**src/rtl/ro_puf_response_engine.sv**
```systemverilog
// Challenge-driven RO-PUF response engine: for each response bit, enables one oscillator
// pair, counts synchronised rising edges over a fixed window and compares the two counts.
module ro_puf_response_engine #(
  parameter int SEL_W      = 3,
  parameter int CNT_W      = 16,
  parameter int WINDOW     = 1024,
  parameter int SETTLE_CYC = 4,
  parameter int RESP_BITS  = 8
) (
  input  logic                   clk,
  input  logic                   rst,
  input  logic                   start,
  input  logic [SEL_W-1:0]       chal_base,
  input  logic [SEL_W-1:0]       chal_stride,
  input  logic [2**SEL_W-1:0]    ro_in,
  output logic [2**SEL_W-1:0]    ro_enable,
  output logic                   busy,
  output logic                   resp_valid,
  output logic [RESP_BITS-1:0]   response,
  output logic [RESP_BITS-1:0]   tie_mask,
  output logic                   err_stride
);

  localparam int NUM_RO = 2**SEL_W;
  localparam int K_W    = (RESP_BITS > 1) ? $clog2(RESP_BITS) : 1;
  localparam int T_MAX  = (WINDOW > SETTLE_CYC) ? WINDOW : SETTLE_CYC;
  localparam int T_W    = $clog2(T_MAX + 1);
  localparam logic [CNT_W-1:0] CNT_MAX = '1;

  typedef enum logic [2:0] {IDLE, SETTLE, COUNT, COMPARE, DONE} state_t;

  state_t               state_reg, state_next;
  logic [K_W-1:0]       k_reg, k_next;
  logic [T_W-1:0]       timer_reg, timer_next;
  logic [SEL_W-1:0]     a_idx_reg, a_idx_next;
  logic [SEL_W-1:0]     stride_reg, stride_next;
  logic [SEL_W-1:0]     b_idx, b_idx_next;
  logic [CNT_W-1:0]     cnt_a_reg, cnt_a_next;
  logic [CNT_W-1:0]     cnt_b_reg, cnt_b_next;
  logic                 busy_reg, busy_next;
  logic                 resp_valid_reg, resp_valid_next;
  logic                 err_stride_reg, err_stride_next;
  logic [RESP_BITS-1:0] response_reg, response_next;
  logic [RESP_BITS-1:0] tie_mask_reg, tie_mask_next;
  logic [NUM_RO-1:0]    sync1_reg, sync2_reg, sync3_reg;
  logic [NUM_RO-1:0]    edge_det, pair_mask, ro_enable_reg;

  // ro_in is asynchronous: two flops to resolve metastability, third for edge detection
  always_ff @(posedge clk or posedge rst) begin
    if (rst) begin
      sync1_reg <= '0;
      sync2_reg <= '0;
      sync3_reg <= '0;
    end else begin
      sync1_reg <= ro_in;
      sync2_reg <= sync1_reg;
      sync3_reg <= sync2_reg;
    end
  end

  assign edge_det   = sync2_reg & ~sync3_reg;
  assign b_idx      = a_idx_reg + stride_reg;
  assign b_idx_next = a_idx_next + stride_next;

  // Enable mask for the pair that will be active next cycle
  generate
    for (genvar gi = 0; gi < NUM_RO; gi++) begin : g_pair
      assign pair_mask[gi] = (a_idx_next == SEL_W'(gi)) || (b_idx_next == SEL_W'(gi));
    end
  endgenerate

  always_comb begin
    state_next      = state_reg;
    k_next          = k_reg;
    timer_next      = timer_reg;
    a_idx_next      = a_idx_reg;
    stride_next     = stride_reg;
    cnt_a_next      = cnt_a_reg;
    cnt_b_next      = cnt_b_reg;
    busy_next       = busy_reg;
    resp_valid_next = 1'b0;
    err_stride_next = err_stride_reg;
    response_next   = response_reg;
    tie_mask_next   = tie_mask_reg;
    case (state_reg)
      IDLE: begin
        if (start) begin
          if (chal_stride != '0) begin
            a_idx_next      = chal_base;
            stride_next     = chal_stride;
            response_next   = '0;
            tie_mask_next   = '0;
            err_stride_next = 1'b0;
            k_next          = '0;
            timer_next      = '0;
            busy_next       = 1'b1;
            state_next      = SETTLE;
          end else begin
            err_stride_next = 1'b1;
          end
        end
      end
      SETTLE: begin
        cnt_a_next = '0;
        cnt_b_next = '0;
        if (timer_reg == T_W'(SETTLE_CYC - 1)) begin
          timer_next = '0;
          state_next = COUNT;
        end else begin
          timer_next = timer_reg + T_W'(1);
        end
      end
      COUNT: begin
        if (edge_det[a_idx_reg] && (cnt_a_reg != CNT_MAX)) cnt_a_next = cnt_a_reg + CNT_W'(1);
        if (edge_det[b_idx] && (cnt_b_reg != CNT_MAX)) cnt_b_next = cnt_b_reg + CNT_W'(1);
        if (timer_reg == T_W'(WINDOW - 1)) begin
          timer_next = '0;
          state_next = COMPARE;
        end else begin
          timer_next = timer_reg + T_W'(1);
        end
      end
      COMPARE: begin
        response_next[k_reg] = (cnt_a_reg > cnt_b_reg);
        tie_mask_next[k_reg] = (cnt_a_reg == cnt_b_reg);
        if (k_reg == K_W'(RESP_BITS - 1)) begin
          state_next = DONE;
        end else begin
          k_next     = k_reg + K_W'(1);
          a_idx_next = a_idx_reg + SEL_W'(1);
          state_next = SETTLE;
        end
      end
      DONE: begin
        resp_valid_next = 1'b1;
        busy_next       = 1'b0;
        state_next      = IDLE;
      end
      default: state_next = IDLE;
    endcase
  end

  always_ff @(posedge clk or posedge rst) begin
    if (rst) begin
      state_reg      <= IDLE;
      k_reg          <= '0;
      timer_reg      <= '0;
      a_idx_reg      <= '0;
      stride_reg     <= '0;
      cnt_a_reg      <= '0;
      cnt_b_reg      <= '0;
      busy_reg       <= 1'b0;
      resp_valid_reg <= 1'b0;
      err_stride_reg <= 1'b0;
      response_reg   <= '0;
      tie_mask_reg   <= '0;
      ro_enable_reg  <= '0;
    end else begin
      state_reg      <= state_next;
      k_reg          <= k_next;
      timer_reg      <= timer_next;
      a_idx_reg      <= a_idx_next;
      stride_reg     <= stride_next;
      cnt_a_reg      <= cnt_a_next;
      cnt_b_reg      <= cnt_b_next;
      busy_reg       <= busy_next;
      resp_valid_reg <= resp_valid_next;
      err_stride_reg <= err_stride_next;
      response_reg   <= response_next;
      tie_mask_reg   <= tie_mask_next;
      ro_enable_reg  <= ((state_next == SETTLE) || (state_next == COUNT)) ? pair_mask : '0;
    end
  end

  assign ro_enable  = ro_enable_reg;
  assign busy       = busy_reg;
  assign resp_valid = resp_valid_reg;
  assign response   = response_reg;
  assign tie_mask   = tie_mask_reg;
  assign err_stride = err_stride_reg;

endmodule
```
**config.mk**
```make
export PLATFORM = ihp-sg13g2
export DESIGN_NAME = ro_puf_response_engine
export DESIGN_NICKNAME = d
export VERILOG_FILES = /design/src/rtl/ro_puf_response_engine.sv
export SDC_FILE = /design/constraint.sdc
export NUM_CORES = 1
export LEC_CHECK = 0
export BUFFER_PORTS_ARGS = -buffer_cell sg13g2_buf_2
export CELL_PAD_IN_SITES_DETAIL_PLACEMENT = 1
export CELL_PAD_IN_SITES_GLOBAL_PLACEMENT = 1
export CORE_MARGIN = 20
export CORE_UTILIZATION = 40
export CTS_CLUSTER_DIAMETER = 150
export DETAILED_ROUTE_END_ITERATION = 6
export HOLD_SLACK_MARGIN = 0.12
export PLACE_DENSITY = 0.72
export SKIP_LAST_GASP = 1
export SLEW_MARGIN = 25
export SYNTH_ARGS = -nofsm -noshare
export SYNTH_HDL_FRONTEND = slang
export SYNTH_SLANG_ARGS = --single-unit
```
**constraint.sdc**
```tcl
create_clock -name clk -period 1.95 [get_ports clk]
set_input_delay 0.0975 -clock clk [delete_from_list [all_inputs] [get_ports clk]]
set_output_delay 0.0975 -clock clk [all_outputs]
set_load 0.05 [all_outputs]
```
**ihp-sg13g2_excerpts/config.mk**
```make
# Some lines of ihp-sg13g2/config.mk
# A value set with ?= is a default, which the design's own settings replace.
export DONT_USE_CELLS += \
sg13g2_lgcp_1 \
sg13g2_sighold \
sg13g2_slgcp_1 \
sg13g2_dfrbp_2
export IO_PLACER_V ?= Metal2
export IO_PLACER_H ?= Metal3
export CORE_MARGIN ?= 17.5
export PLACE_DENSITY ?= 0.65
export MIN_ROUTING_LAYER    ?= Metal2
export MAX_ROUTING_LAYER    ?= Metal5
```
**ihp-sg13g2_excerpts/tech.lef**
```lef
# Some lines of ihp-sg13g2/lef/sg13g2_tech.lef
LAYER Metal1
  TYPE ROUTING ;
  DIRECTION HORIZONTAL ;
  PITCH 0.42 ;
  WIDTH 0.16 ;
END Metal1
LAYER Metal2
  TYPE ROUTING ;
  DIRECTION VERTICAL ;
  PITCH 0.48 ;
  WIDTH 0.20 ;
END Metal2
LAYER Metal3
  TYPE ROUTING ;
  DIRECTION HORIZONTAL ;
  PITCH 0.42 ;
  WIDTH 0.20 ;
END Metal3
LAYER Metal4
  TYPE ROUTING ;
  DIRECTION VERTICAL ;
  PITCH 0.48 ;
  WIDTH 0.20 ;
END Metal4
LAYER Metal5
  TYPE ROUTING ;
  DIRECTION HORIZONTAL ;
  PITCH 0.42 ;
  WIDTH 0.20 ;
END Metal5
# Some lines of ihp-sg13g2/lef/sg13g2_stdcell.lef
SITE CoreSite
  CLASS CORE ;
  SIZE 0.48 BY 3.78 ;
END CoreSite
```
**ihp-sg13g2_excerpts/setRC.tcl**
```tcl
# Some lines of ihp-sg13g2/setRC.tcl
# kohm/um and pF/um, for estimates until the routed wires are extracted.
set_layer_rc -layer Metal2 -resistance 2.53519E-03 -capacitance 1.69121E-04
set_layer_rc -layer Metal3 -resistance 1.54329E-03 -capacitance 1.82832E-04
set_layer_rc -layer Metal4 -resistance 6.31424E-04 -capacitance 1.66454E-04
set_layer_rc -layer Metal5 -resistance 6.84051E-04 -capacitance 8.57431E-05
set_wire_rc -signal -resistance 2.07259E-03 -capacitance 1.73072E-04
set_wire_rc -clock -resistance 2.48603E-03 -capacitance 1.44812E-04
```
**ihp-sg13g2_excerpts/cells.lib**
```liberty
/* Excerpt of the cell library that the flow read, with its values unchanged. It holds, for a
   selection of cell families, the type with the most instances after synthesis (run 1). It also
   covers part of the worst setup path after layout (run 1). Delay tables are given for some arcs of
   that path, cut to the rows and columns near its slews and loads. Where several tables fit an
   arc's edges, the slowest sets its delay; tables that set no delay on this path are left out.
   Everything else is left out. */
/* ihp-sg13g2/lib/sg13g2_stdcell_typ_1p20V_25C.lib */
library (sg13g2_stdcell_typ_1p20V_25C) {
  delay_model : table_lookup;
  capacitive_load_unit (1,pf);
  leakage_power_unit : "1pW";
  time_unit : "1ns";
  voltage_unit : "1V";
  nom_temperature : 25;
  nom_voltage : 1.2;
  operating_conditions (sg13g2_stdcell_typ_1p20V_25C) {
    process : 1;
    temperature : 25;
    voltage : 1.2;
  }
  lu_table_template (TIMING_DELAY_7x7ds1) {
    variable_1 : input_net_transition;
    variable_2 : total_output_net_capacitance;
  }
  cell (sg13g2_buf_2) {
    area : 9.072;
    pin (X) {
      direction : "output";
      function : "A";
      timing () {
        related_pin : "A";
        timing_sense : positive_unate;
        timing_type : combinational;
        cell_fall (TIMING_DELAY_7x7ds1) {
          index_1 ("0.0186, 0.0966, 0.174");
          index_2 ("0.001, 0.0468, 0.078");
          values ( \
            "0.0610477, 0.122568, 0.157706", \
            "0.0973287, 0.160149, 0.195372", \
            "0.121182, 0.185907, 0.221283" \
          );
        }
      }
    }
    pin (A) {
      direction : "input";
      capacitance : 0.00261926;
      rise_capacitance : 0.002663;
      fall_capacitance : 0.00257552;
    }
  }
  cell (sg13g2_dfrbpq_1) {
    area : 48.9888;
    cell_leakage_power : 510.516;
    pin (Q) {
      direction : "output";
      function : "IQ";
    }
    pin (CLK) {
      direction : "input";
      capacitance : 0.00276968;
      rise_capacitance : 0.00296935;
      fall_capacitance : 0.00253673;
    }
    pin (D) {
      direction : "input";
      capacitance : 0.00141962;
      rise_capacitance : 0.00140953;
      fall_capacitance : 0.00142972;
    }
    pin (RESET_B) {
      direction : "input";
      capacitance : 0.00508666;
      rise_capacitance : 0.00509659;
      fall_capacitance : 0.00507838;
    }
    ff (IQ,IQN) {
      clear : "RESET_B'";
      clocked_on : "CLK";
      next_state : "D";
    }
  }
  cell (sg13g2_nand2_1) {
    area : 7.2576;
    cell_leakage_power : 81.2456;
    pin (Y) {
      direction : "output";
      function : "!(A*B)";
    }
    pin (A) {
      direction : "input";
      capacitance : 0.00288593;
      rise_capacitance : 0.00292764;
      fall_capacitance : 0.00284422;
    }
    pin (B) {
      direction : "input";
      capacitance : 0.00297812;
      rise_capacitance : 0.00309603;
      fall_capacitance : 0.0028602;
    }
  }
  cell (sg13g2_nand3b_1) {
    area : 12.7008;
    pin (Y) {
      direction : "output";
      function : "!(!A_N*B*C)";
      timing () {
        related_pin : "C";
        timing_sense : negative_unate;
        timing_type : combinational;
        cell_fall (TIMING_DELAY_7x7ds1) {
          index_1 ("0.0966, 0.174");
          index_2 ("0.001, 0.0234");
          values ( \
            "0.0852217, 0.226951", \
            "0.10193, 0.253028" \
          );
        }
      }
    }
    pin (A_N) {
      direction : "input";
      capacitance : 0.00222256;
      rise_capacitance : 0.00225252;
      fall_capacitance : 0.00219259;
    }
    pin (B) {
      direction : "input";
      capacitance : 0.00297309;
      rise_capacitance : 0.00307879;
      fall_capacitance : 0.00286738;
    }
    pin (C) {
      direction : "input";
      capacitance : 0.00298984;
      rise_capacitance : 0.00311115;
      fall_capacitance : 0.00286853;
    }
  }
  cell (sg13g2_nor2_1) {
    area : 7.2576;
    cell_leakage_power : 82.9235;
    pin (Y) {
      direction : "output";
      function : "!(A+B)";
    }
    pin (A) {
      direction : "input";
      capacitance : 0.00304068;
      rise_capacitance : 0.00301218;
      fall_capacitance : 0.00306918;
    }
    pin (B) {
      direction : "input";
      capacitance : 0.00291906;
      rise_capacitance : 0.00299277;
      fall_capacitance : 0.00284534;
    }
  }
  cell (sg13g2_nor4_1) {
    area : 10.8864;
    pin (Y) {
      direction : "output";
      function : "!(A+B+C+D)";
      timing () {
        related_pin : "A";
        timing_sense : negative_unate;
        timing_type : combinational;
        cell_rise (TIMING_DELAY_7x7ds1) {
          index_1 ("0.0186, 0.0966");
          index_2 ("0.001, 0.0234");
          values ( \
            "0.11587, 0.382602", \
            "0.141161, 0.408673" \
          );
        }
      }
    }
    pin (A) {
      direction : "input";
      capacitance : 0.00298675;
      rise_capacitance : 0.0029524;
      fall_capacitance : 0.00302109;
    }
    pin (B) {
      direction : "input";
      capacitance : 0.003003;
      rise_capacitance : 0.00299387;
      fall_capacitance : 0.00301212;
    }
    pin (C) {
      direction : "input";
      capacitance : 0.00297233;
      rise_capacitance : 0.00298617;
      fall_capacitance : 0.00295848;
    }
    pin (D) {
      direction : "input";
      capacitance : 0.00283259;
      rise_capacitance : 0.00292446;
      fall_capacitance : 0.00274073;
    }
  }
  cell (sg13g2_o21ai_1) {
    area : 9.072;
    cell_leakage_power : 126.64;
    pin (Y) {
      direction : "output";
      function : "!((A1+A2)*B1)";
      timing () {
        related_pin : "B1";
        timing_sense : negative_unate;
        timing_type : combinational;
        when : "(!A1 * A2)";
        cell_rise (TIMING_DELAY_7x7ds1) {
          index_1 ("0.0186, 0.0966");
          index_2 ("0.001, 0.0234");
          values ( \
            "0.0262113, 0.103863", \
            "0.049992, 0.147256" \
          );
        }
      }
    }
    pin (A1) {
      direction : "input";
      capacitance : 0.00337155;
      rise_capacitance : 0.00346418;
      fall_capacitance : 0.00327892;
    }
    pin (A2) {
      direction : "input";
      capacitance : 0.0033406;
      rise_capacitance : 0.00352754;
      fall_capacitance : 0.00315366;
    }
    pin (B1) {
      direction : "input";
      capacitance : 0.00320963;
      rise_capacitance : 0.00329962;
      fall_capacitance : 0.00311964;
    }
  }
}
```
* The excerpt's cells in the synthesized netlist (run 1) *
instances and area
  cell                           count  area of all instances (um^2)
  o21ai_1                        111    1007.0
  dfrbpq_1                       106    5192.8
  nand2_1                        50     362.9
  nor2_1                         44     319.3
  buf_2                          13     117.9
  nand3b_1                       11     139.7
  nor4_1                         5      54.4
  types not in the excerpt (26)  302    3016.9
  all cells                      642    10211.0

* Slew, load and delay along the final worst setup path (run 1) *
Extracted parasitics: loads include the wires, and delays are computed at the effective capacitance, not at the whole load.

launch
  path type = input to register
  input arrival = 0.0975 ns

arcs
  cell           arc    edge in and out  input wire delay (ns)  input slew (ns)  load capacitance (pF)  arc delay (ns)  output arrival (ns)
  dlygate4sd3_1  A->X   fall->fall       0.0000                 0.0001           0.0037                 0.3582          0.4558
  buf_2          A->X   fall->fall       0.0000                 0.0389           0.0120                 0.0853          0.5411
  or3_1          A->X   fall->fall       0.0001                 0.0312           0.0179                 0.1936          0.7348
  nand3_1        B->Y   fall->rise       0.0002                 0.0802           0.0143                 0.0963          0.8313
  buf_1          A->X   rise->rise       0.0001                 0.0807           0.0366                 0.1789          1.0103
  nand3b_1       C->Y   rise->fall       0.0004                 0.1547           0.0126                 0.1750          1.1856
  nand2_1        A->Y   fall->rise       0.0001                 0.1334           0.0173                 0.1191          1.3048
  buf_1          A->X   rise->rise       0.0002                 0.1000           0.0310                 0.1710          1.4761
  inv_1          A->Y   rise->fall       0.0001                 0.1321           0.0109                 0.0837          1.5600
  nor4_1         A->Y   fall->rise       0.0000                 0.0602           0.0116                 0.2560          1.8161
  nand2_1        B->Y   rise->fall       0.0001                 0.2588           0.0064                 0.1179          1.9341
  o21ai_1        B1->Y  fall->rise       0.0001                 0.0746           0.0025                 0.0494          1.9835

end of the path
  arrival = 1.9836 ns
  data required time = 2.1168 ns
  slack = 0.1333 ns

==> reports/qor.csv, run 1 <==
metric,value,unit
final_common_cell,o21ai_1,
via_per_inst,6.57,
syn_avg_cell_area,15.9,um^2
gp_congestion,0.509,
drv_slew,0,
syn-instance-count,642,
seqCellArea,5190,um^2
worst_pin_slew,0.423,ns
worstPathRequired,2.12,ns
syn_nets,659,
fillers,1665,
slew_headroom,83.1,%
utilization,46.7,%
synth_warnings,1,
netlist_area,10200,um^2
setup_viol,0,
max-cap-violations,0,
drtIter0Drc,230,
first_global_vias,4943,
die_h,200,um
coreArea,24700,um^2
htreeDepth,4,
wl_per_cell,28.5,um
overflow,0,
status,"finished, violations left",
area_delta_synth_final,13.0,%
drc,0,
clock-sinks,106,
rsz0062_at_grt,true,
clock_path_buffers,2,
period_share,93.2,%
final_cell_mix,"o21ai_1 (111), dfrbpq_1 (106), buf_2 (51)",
r2r_setup_slack,0.15,ns
hold_viol,0,
cts_buffers,17,
max_freq,0.550,GHz
io_pins,44,
rows,41,
start_util,41.3,%
peakVddDrop,0.00932,V
fp.dieW,200,um
cp_max_fo,7,
taps,0,
dr_total_vias,4739,
grt_usage,7.14,%
insertion_delay,0.30,ns
end_kind,flip-flop,
synth-seq-area-share,50.9,%
power_density,464,nW/um^2
skew,0.00954,ns
dieArea,39900,um^2
drv_fanout,1,
grt_pass1_wl,33400,um
ys_types,33,
crit_arrival,1.98,ns
io_buffers,43,
ant_nets,0,
criticalPathCategory,input pin to flip-flop,
violations,max-fanout violations,
drive_above_1_share,10.4,%
startpoint_type,input pin,
clk_pin_slew_worst_paths,0.03,ns
finalPower,5.35,mW
p_leak,827,nW
finalWorstSetupSlack,0.133,ns
diodes,0,
fin_nets,734,
period_needed,1.82,ns
synth_flop_cell,dfrbpq_1,
tritoncts,done,
antenna_found_initial,0,
grt_max_degree,17,
dp_slack,0.122,ns
ys_ff_latch,106,
multi_input_area,4350,um^2
root_buffer,buf_8,
drt_first_pass_iters,4,
wl,20600,um
hold_class,input pin to flip-flop,
dpl.hpwl,15600,um
==> kinds of logic (layout without fill, tap and decap cells) <==
| family | Yosys count | count (layout) | share of synthesized area, % |
|---|---|---|---|
| AND/OR/NAND/NOR | 258 | 258 | 22.9 |
| multiplexers | 7 | 7 | 1.83 |
| buffers and inverters | 89 | 168 | 6.59 |
| flip-flops | 106 | 106 | 50.9 |
| XOR/XNOR | 19 | 19 | 2.70 |
| AO/OA/AOI/OAI | 163 | 163 | 15.1 |
==> Yosys cell counts, types with 3 or more instances <==
cell	number	area (um^2)
nand2_1	50	363
a22oi_1	13	141
inv_1	37	201
buf_2	13	118
nor2b_1	11	99.8
xnor2_1	15	218
nand2b_1	25	227
a21oi_1	30	272
nand4_1	8	87.1
buf_4	3	43.5
or3_1	4	50.8
a21o_1	4	50.8
or4_1	4	58.1
nand3b_1	11	140
buf_1	33	240
dfrbpq_1	106	5190
nor4_1	5	54.4
xor2_1	4	58.1
or2_1	6	54.4
and3_1	7	88.9
and4_1	5	72.6
a221oi_1	5	72.6
nor2_2	3	32.7
nor2_1	44	319
o21ai_1	111	1010
mux4_1	3	114
nand3_1	49	445
nor3_1	11	99.8
mux2_1	4	72.6
and2_1	13	118
buf_8	3	70.8
==> cell type report <==
class                   count  area share [%]
clock buffers              17            6.49
clock inverters             6           0.283
repair buffers            108            8.77
flip-flops and latches    106            45.0
multi-input cells         447            37.7
inverters                  37            1.76
==> critical path, cell delays in order <==
cell           delay [ns]
dlygate4sd3_1        0.36
buf_2                0.09
or3_1                0.19
nand3_1              0.10
buf_1                0.18
nand3b_1             0.17
nand2_1              0.12
buf_1                0.17
inv_1                0.08
nor4_1               0.26
nand2_1              0.12
o21ai_1              0.05
==> worst paths after layout <==
kind	cells past startpoint	end	start
setup / recovery	12	ro_enable[5]$_DFF_PP0_	chal_stride[1]
setup reg to reg	9	cnt_a_reg[2]$_DFFE_PP0P_	cnt_a_reg[2]$_DFFE_PP0P_
max in group asynchronous	6	tie_mask[7]$_DFFE_PP0P_	rst
hold / removal	3	a_idx_reg[0]$_DFF_PP0_	chal_base[0]
min in group asynchronous	3	sync1_reg[1]$_DFF_PP0_	rst
hold reg to reg	0	sync2_reg[7]$_DFF_PP0_	sync1_reg[7]$_DFF_PP0_
==> power by group <==
part | switching, mW | total [mW] | internal [mW]
clock network | 0.617 | 1.85 | 1.24
registers | 0.0735 | 3.06 | 2.98
logic | 0.271 | 0.440 | 0.168
total | 0.962 | 5.35 | 4.39
==> repair_timing <==
action                     in CTS  in global routing
hold endpoints to repair       15                  0
gates resized for setup         0                  1
hold buffers                   15                  0
setup buffers                   0                  3
setup endpoints to repair       0                  7
==> stage by stage <==
| step | instances | instance area (um^2) | TNS [ns] | hold slack [ns] |
|---|---|---|---|---|
| after floorplan | 642 | 10200 | 0 | 0.130 |
| after global routing | 721 | 11500 | -0.0168 | 0.161 |
| after detailed placement | 680 | 10500 | 0 | 0.185 |
| after global placement | 680 | 10500 | 0 | 0.185 |
| final | 721 | 11500 | 0 | 0.184 |
| after CTS | 718 | 11500 | 0 | 0.151 |
==> layer usage <==
metal	vias up	wire, um	track usage (%)
Metal5	-	0	0
Metal4	0	523	0.168
Metal3	80	8050	10.0
Metal2	2214	12000	19.5
Metal1	2445	-	-
Power figures use the tool's default switching activity.
==> inputs of run 2 (changes only) <==
Settings changed: CORE_UTILIZATION 40 to 43, PLACE_DENSITY 0.72 to 0.77.
==> run 2 against run 1 <==
The flow still finishes with violations (max-fanout violations). Worst setup slack improved by 0.036 ns. Total power about the same. Clock power about the same. Die area decreased by 5.6%. Critical path type unchanged. Non-clock buffer count decreased by 1.
==> reports/qor.csv, run 2 (synthesis gave the netlist of run 1 again) <==
metric,value,unit,change
fin_tns_setup,0,ns,unchanged
tritoncts,done,,unchanged
drv_fanout,1,,unchanged
diodes,0,,unchanged
antenna_found_initial,0,,unchanged
io_buffers,43,,unchanged
power_density,465,nW/um^2,was 464 nW/um^2
end_kind,flip-flop,,unchanged
rows,40,,was 41
via_per_inst,6.62,,was 6.57
violations,max-fanout violations,,unchanged
area_delta_synth_final,12.7,%,was 13.0%
p_leak,731,nW,was 827 nW
drv_slew,0,,unchanged
critPathLaunch,chal_stride[1],,unchanged
max-cap-violations,0,,unchanged
insertion_delay,0.30,ns,about the same
fin_nets,733,,was 734
rsz0062_at_grt,false,,was true
multi_input_area,4350,um^2,unchanged
holdWs,0.152,ns,was 0.184 ns
startpoint_type,input pin,,unchanged
root_buffer,buf_8,,unchanged
r2r-end,ro_enable[1]$_DFF_PP0_,,was cnt_a_reg[2]$_DFFE_PP0P_
regToRegStartpoint,state_reg[1]$_DFF_PP0_,,was cnt_a_reg[2]$_DFFE_PP0P_
wl_metal2,11300,um,"was 12,000 um"
instances_no_fill,720,,was 721
hold_class,input pin to flip-flop,,unchanged
worst_pin_slew,0.375,ns,was 0.423 ns
finalWorstSetupSlack,0.170,ns,was 0.133 ns
htreeDepth,4,,unchanged
dpl.hpwl,15300,um,"was 15,600 um"
dr_total_vias,4765,,"was 4,739"
cts_buffers,17,,unchanged
wl_metal3,8100,um,was 8050 um
wl_metal4,319,um,was 523 um
cp_max_fo,7,,unchanged
period_needed,1.78,ns,was 1.82 ns
coreArea,23200,um^2,"was 24,700 um^2"
hold_viol,0,,unchanged
fp.dieW,194,um,was 200 um
worstPathRequired,2.11,ns,was 2.12 ns
criticalPathCategory,input pin to flip-flop,,unchanged
skew,0.00970,ns,was 0.00954 ns
crit_arrival,1.94,ns,was 1.98 ns
placedCellCount,680,,unchanged
min_from,chal_base[0],,unchanged
grt_usage,7.14,%,about the same
die_h,194,um,was 200 um
fillers,1571,,"was 1,665"
clock-sinks,106,,unchanged
io_pins,44,,unchanged
gp_congestion,0.516,,was 0.509
first_global_vias,4852,,"was 4,943"
overflow,0,,unchanged
ant_nets,0,,unchanged
wl,19700,um,"was 20,600 um"
clock_path_buffers,2,,unchanged
grt_pass1_wl,31500,um,"was 33,400 um"
seqCellArea,5190,um^2,unchanged
worst_r2r_path_depth,10,,was 9
period_share,91.3,%,was 93.2%
dp_slack,0.0932,ns,was 0.122 ns
wl_per_cell,27.4,um,was 28.5 um
drive_above_1_share,9.72,%,was 10.4%
slew_headroom,85.0,%,was 83.1%
status,"finished, violations left",,unchanged
taps,0,,unchanged
start_util,44.0,%,was 41.3%
peakVddDrop,0.0156,V,was 0.00932 V
final_cell_mix,"o21ai_1 (111), dfrbpq_1 (106), nand2_1 (50)",,"was o21ai_1 (111), dfrbpq_1 (106), buf_2 (51)"
clk_pin_slew_worst_paths,0.03,ns,about the same
drc,0,,unchanged
r2r_setup_slack,0.21,ns,was 0.15 ns
final_common_cell,o21ai_1,,unchanged
crit_end,ro_enable[1]$_DFF_PP0_,,was ro_enable[5]$_DFF_PP0_
drt_first_pass_iters,4,,unchanged
grt_max_degree,17,,unchanged
dieArea,37700,um^2,"was 39,900 um^2"
drtIter0Drc,167,,was 230
setup_viol,0,,unchanged
max_freq,0.562,GHz,was 0.550 GHz
run 2: metal layers:
metal / vias up / track usage, % / part of all wire, %
Metal1: 2440 / - / -
Metal2: 2252 / 18.6 / 57
Metal3: 71 / 10.7 / 41
Metal4: 2 / 0.120 / 1.6
Metal5: - / 0 / 0.035
run 2: what timing repair did:
| action | CTS | global route |
|---|---|---|
| setup endpoints to repair | 0 | 12 |
| setup buffers | 0 | 4 |
| resized for setup | 0 | 2 |
| hold endpoints to repair | 12 | 0 |
| hold buffers | 13 | 0 |
run 2: critical path, cell delays in order:
cell	delay (ns)
dlygate4sd3_1	0.36
buf_2	0.09
or3_1	0.19
nand3_1	0.06
buf_4	0.10
buf_1	0.19
nand3_1	0.17
nand2_1	0.13
xnor2_1	0.17
nor4_1	0.20
nand2_1	0.11
o21ai_1	0.06
run 2: worst min-delay path by stage:
stage | end | slack [ns] | cells past startpoint
CTS | a_idx_reg[0]$_DFF_PP0_ | 0.14 | 3
floorplan | sync1_reg[0]$_DFF_PP0_ | 0.13 | 0
detailed placement | sync2_reg[3]$_DFF_PP0_ | 0.18 | 0
global placement | sync2_reg[3]$_DFF_PP0_ | 0.18 | 0
global route | a_idx_reg[0]$_DFF_PP0_ | 0.16 | 3
finish | a_idx_reg[0]$_DFF_PP0_ | 0.15 | 3
run 2: layout make-up:
type,count,area share (%)
clock buffers,17,6.51
clock inverters,6,0.284
inverters,37,1.77
multi-input cells,447,37.8
flip-flops and latches,106,45.1
repair buffers,107,8.54
run 2: through the flow:
step                instance area (um^2)  total power, mW  util, %
CTS                                11500             5.39     49.4
global route                       11500             5.53     49.6
detailed placement                 10500             3.50     45.1
finish                             11500             5.35     49.6
floorplan                          10200             3.38        -
global placement                   10500             3.48     45.1
run 2: power breakdown:
group          internal, mW  switching [mW]
registers              2.98          0.0707
clock network          1.24           0.620
logic                 0.164           0.275
==> inputs of run 3 (changes only) <==
Settings changed: CORE_UTILIZATION 43 to 44, CTS_BUF_LIST from default to sg13g2_buf_4 sg13g2_buf_8, PLACE_DENSITY 0.77 to 0.79.
==> run 3 against run 2 <==
First-iteration DRC count is 19% higher. The flow still finishes with violations (max-fanout violations). Sequential cell count stayed put. Largest cell class unchanged. Clock skew is 0.0034 ns lower.
==> reports/qor.csv, run 3 (synthesis gave the netlist of run 1 again) <==
metric,value,unit,change
cp_max_fo,8,,was 7
taps,0,,unchanged
clock-sinks,106,,unchanged
criticalPathCategory,flip-flop to flip-flop,,was input pin to flip-flop
period_needed,1.81,ns,was 1.78 ns
first_global_vias,4988,,"was 4,852"
crit_top_cell,o21ai_1,,
htreeDepth,4,,unchanged
wl_per_cell,27.8,um,was 27.4 um
overflow,0,,unchanged
crit_arrival,1.92,ns,was 1.94 ns
tritoncts,done,,unchanged
clock_path_buffers,2,,unchanged
io_buffers,43,,unchanged
fin_tns_setup,0,ns,unchanged
dpl.hpwl,15600,um,"was 15,300 um"
worst_pin_slew,0.323,ns,was 0.375 ns
fp.dieW,192,um,was 194 um
slew_headroom,87.1,%,was 85.0%
final_cell_mix,"o21ai_1 (111), dfrbpq_1 (106), nand2_1 (50), buf_1 (50), nand3_1 (49)",,"was o21ai_1 (111), dfrbpq_1 (106), nand2_1 (50)"
grt_usage,7.54,%,was 7.14%
status,"finished, violations left",,unchanged
coreArea,22400,um^2,"was 23,200 um^2"
drv_slew,0,,unchanged
startpoint_type,flip-flop,,was input pin
end_kind,flip-flop,,unchanged
dieArea,37000,um^2,"was 37,700 um^2"
worstPathRequired,2.06,ns,was 2.11 ns
insertion_delay,0.24,ns,was 0.30 ns
max-cap-violations,0,,unchanged
diodes,0,,unchanged
wl,20000,um,"was 19,700 um"
finalPower,4.67,mW,was 5.35 mW
drive_above_1_share,9.60,%,was 9.72%
drt_first_pass_iters,4,,unchanged
hold_viol,0,,unchanged
drc,0,,unchanged
clk_pin_slew_worst_paths,0.03,ns,about the same
root_buffer,buf_8,,unchanged
dr_total_vias,4732,,"was 4,765"
power_density,420,nW/um^2,was 465 nW/um^2
cp_top_family,multiplexers,,was simple AND/OR/NAND/NOR gates
grt_max_degree,17,,unchanged
period_share,92.7,%,was 91.3%
fin_nets,732,,was 733
rsz0062_at_grt,false,,unchanged
io_pins,44,,unchanged
cts_buffers,17,,unchanged
crit_chain,"xor2_1, mux4_1, mux2_1, nand2b_1, and2_1, buf_1, o21ai_1, o21ai_1",,"was dlygate4sd3_1, buf_2, or3_1, nand3_1, buf_4, buf_1, nand3_1, nand2_1, xnor2_1, nor4_1, nand2_1, o21ai_1"
antenna_found_initial,0,,unchanged
die_h,192,um,was 194 um
setup_viol,0,,unchanged
violations,max-fanout violations,,unchanged
drtIter0Drc,199,,was 167
gp_congestion,0.509,,was 0.516
max_freq,0.553,GHz,was 0.562 GHz
drv_fanout,1,,unchanged
grt_pass1_wl,32600,um,"was 31,500 um"
p_leak,696,nW,was 731 nW
area_delta_synth_final,8.99,%,was 12.7%
final_common_cell,o21ai_1,,unchanged
post_cts_resized,0,,unchanged
critical_path.max_stage_delay,0.28,ns,was 0.36 ns
via_per_inst,6.58,,was 6.62
peakVddDrop,0.00534,V,was 0.0156 V
hold_class,input pin to async pin,,was input pin to flip-flop
start_util,45.5,%,was 44.0%
skew,0.00631,ns,was 0.00970 ns
rows,39,,was 40
ant_nets,0,,unchanged
cp_slowest_cell,mux4_1,,was dlygate4sd3_1
cp_num_buf_inv,1,,was 4
-- run 3: final timing paths --
path                                         startpoint  slack [ns]  cells past startpoint                   endpoint
worst max-delay path            stride_reg[0]$_DFF_PP0_        0.14                      8   cnt_b_reg[5]$_DFFE_PP0P_
worst min-delay path                                rst        0.14                      2  cnt_b_reg[13]$_DFFE_PP0P_
worst max register to register  stride_reg[0]$_DFF_PP0_        0.14                      8   cnt_b_reg[5]$_DFFE_PP0P_
worst min register to register   sync1_reg[5]$_DFF_PP0_        0.19                      0     sync2_reg[5]$_DFF_PP0_
max in group asynchronous                           rst        1.22                      5    tie_mask[0]$_DFFE_PP0P_
min in group clk                         chal_stride[2]        0.14                      3    stride_reg[2]$_DFF_PP0_
-- run 3: metal layers --
| layer | vias to the layer above | track usage, % | part of all wire, % | wire, um |
|---|---|---|---|---|
| Metal2 | 2223 | 19.6 | 56 | 11300 |
| Metal1 | 2442 | - | - | - |
| Metal3 | 65 | 11.5 | 42 | 8430 |
| Metal4 | 2 | 0.0365 | 1.4 | 279 |
| Metal5 | - | 0 | 0.030 | 6 |
-- run 3: what timing repair did --
| item | CTS | global route |
|---|---|---|
| hold buffers | 10 | 0 |
| hold endpoints to repair | 10 | 0 |
| setup buffers | 0 | 4 |
| endpoints found under the setup margin | 0 | 8 |
-- run 3: area by class of cell --
| type | instances | area, um^2 |
|---|---|---|
| Fill cell | 1529 | 11300 |
| Sequential cell | 106 | 5190 |
| Multi-Input combinational cell | 447 | 4350 |
| Timing Repair Buffer | 106 | 954 |
| Clock buffer | 17 | 401 |
| Inverter | 37 | 203 |
| Clock inverter | 6 | 32.7 |
-- run 3: power by group --
part / internal [mW] / switching (mW)
clock: 0.645 / 0.530
combinational: 0.165 / 0.287
sequential: 2.98 / 0.0648
-- run 3: metrics by stage --
| stage | hold WS (ns) | util (%) | worst slack, ns | instance area [um^2] | instances |
|---|---|---|---|---|---|
| after global routing | 0.130 | 49.6 | 0.0508 | 11100 | 719 |
| after CTS | 0.124 | 49.5 | 0.0275 | 11100 | 715 |
| after floorplan | 0.130 | - | 0.390 | 10200 | 642 |
| final | 0.137 | 49.6 | 0.142 | 11100 | 719 |
| after global placement | 0.185 | 46.8 | 0.241 | 10500 | 682 |
| after detailed placement | 0.185 | 46.8 | 0.0958 | 10500 | 682 |
-- run 3: worst reg2reg max path, delay by kind of cell (launching register included) --
family | cells | stage delay (ns)
AND/OR/NAND/NOR | 2 | 0.36
multiplexers | 2 | 0.44
flip-flops | 1 | 0.25
buffers and inverters | 1 | 0.17
AO/OA/AOI/OAI | 2 | 0.22
XOR/XNOR | 1 | 0.23
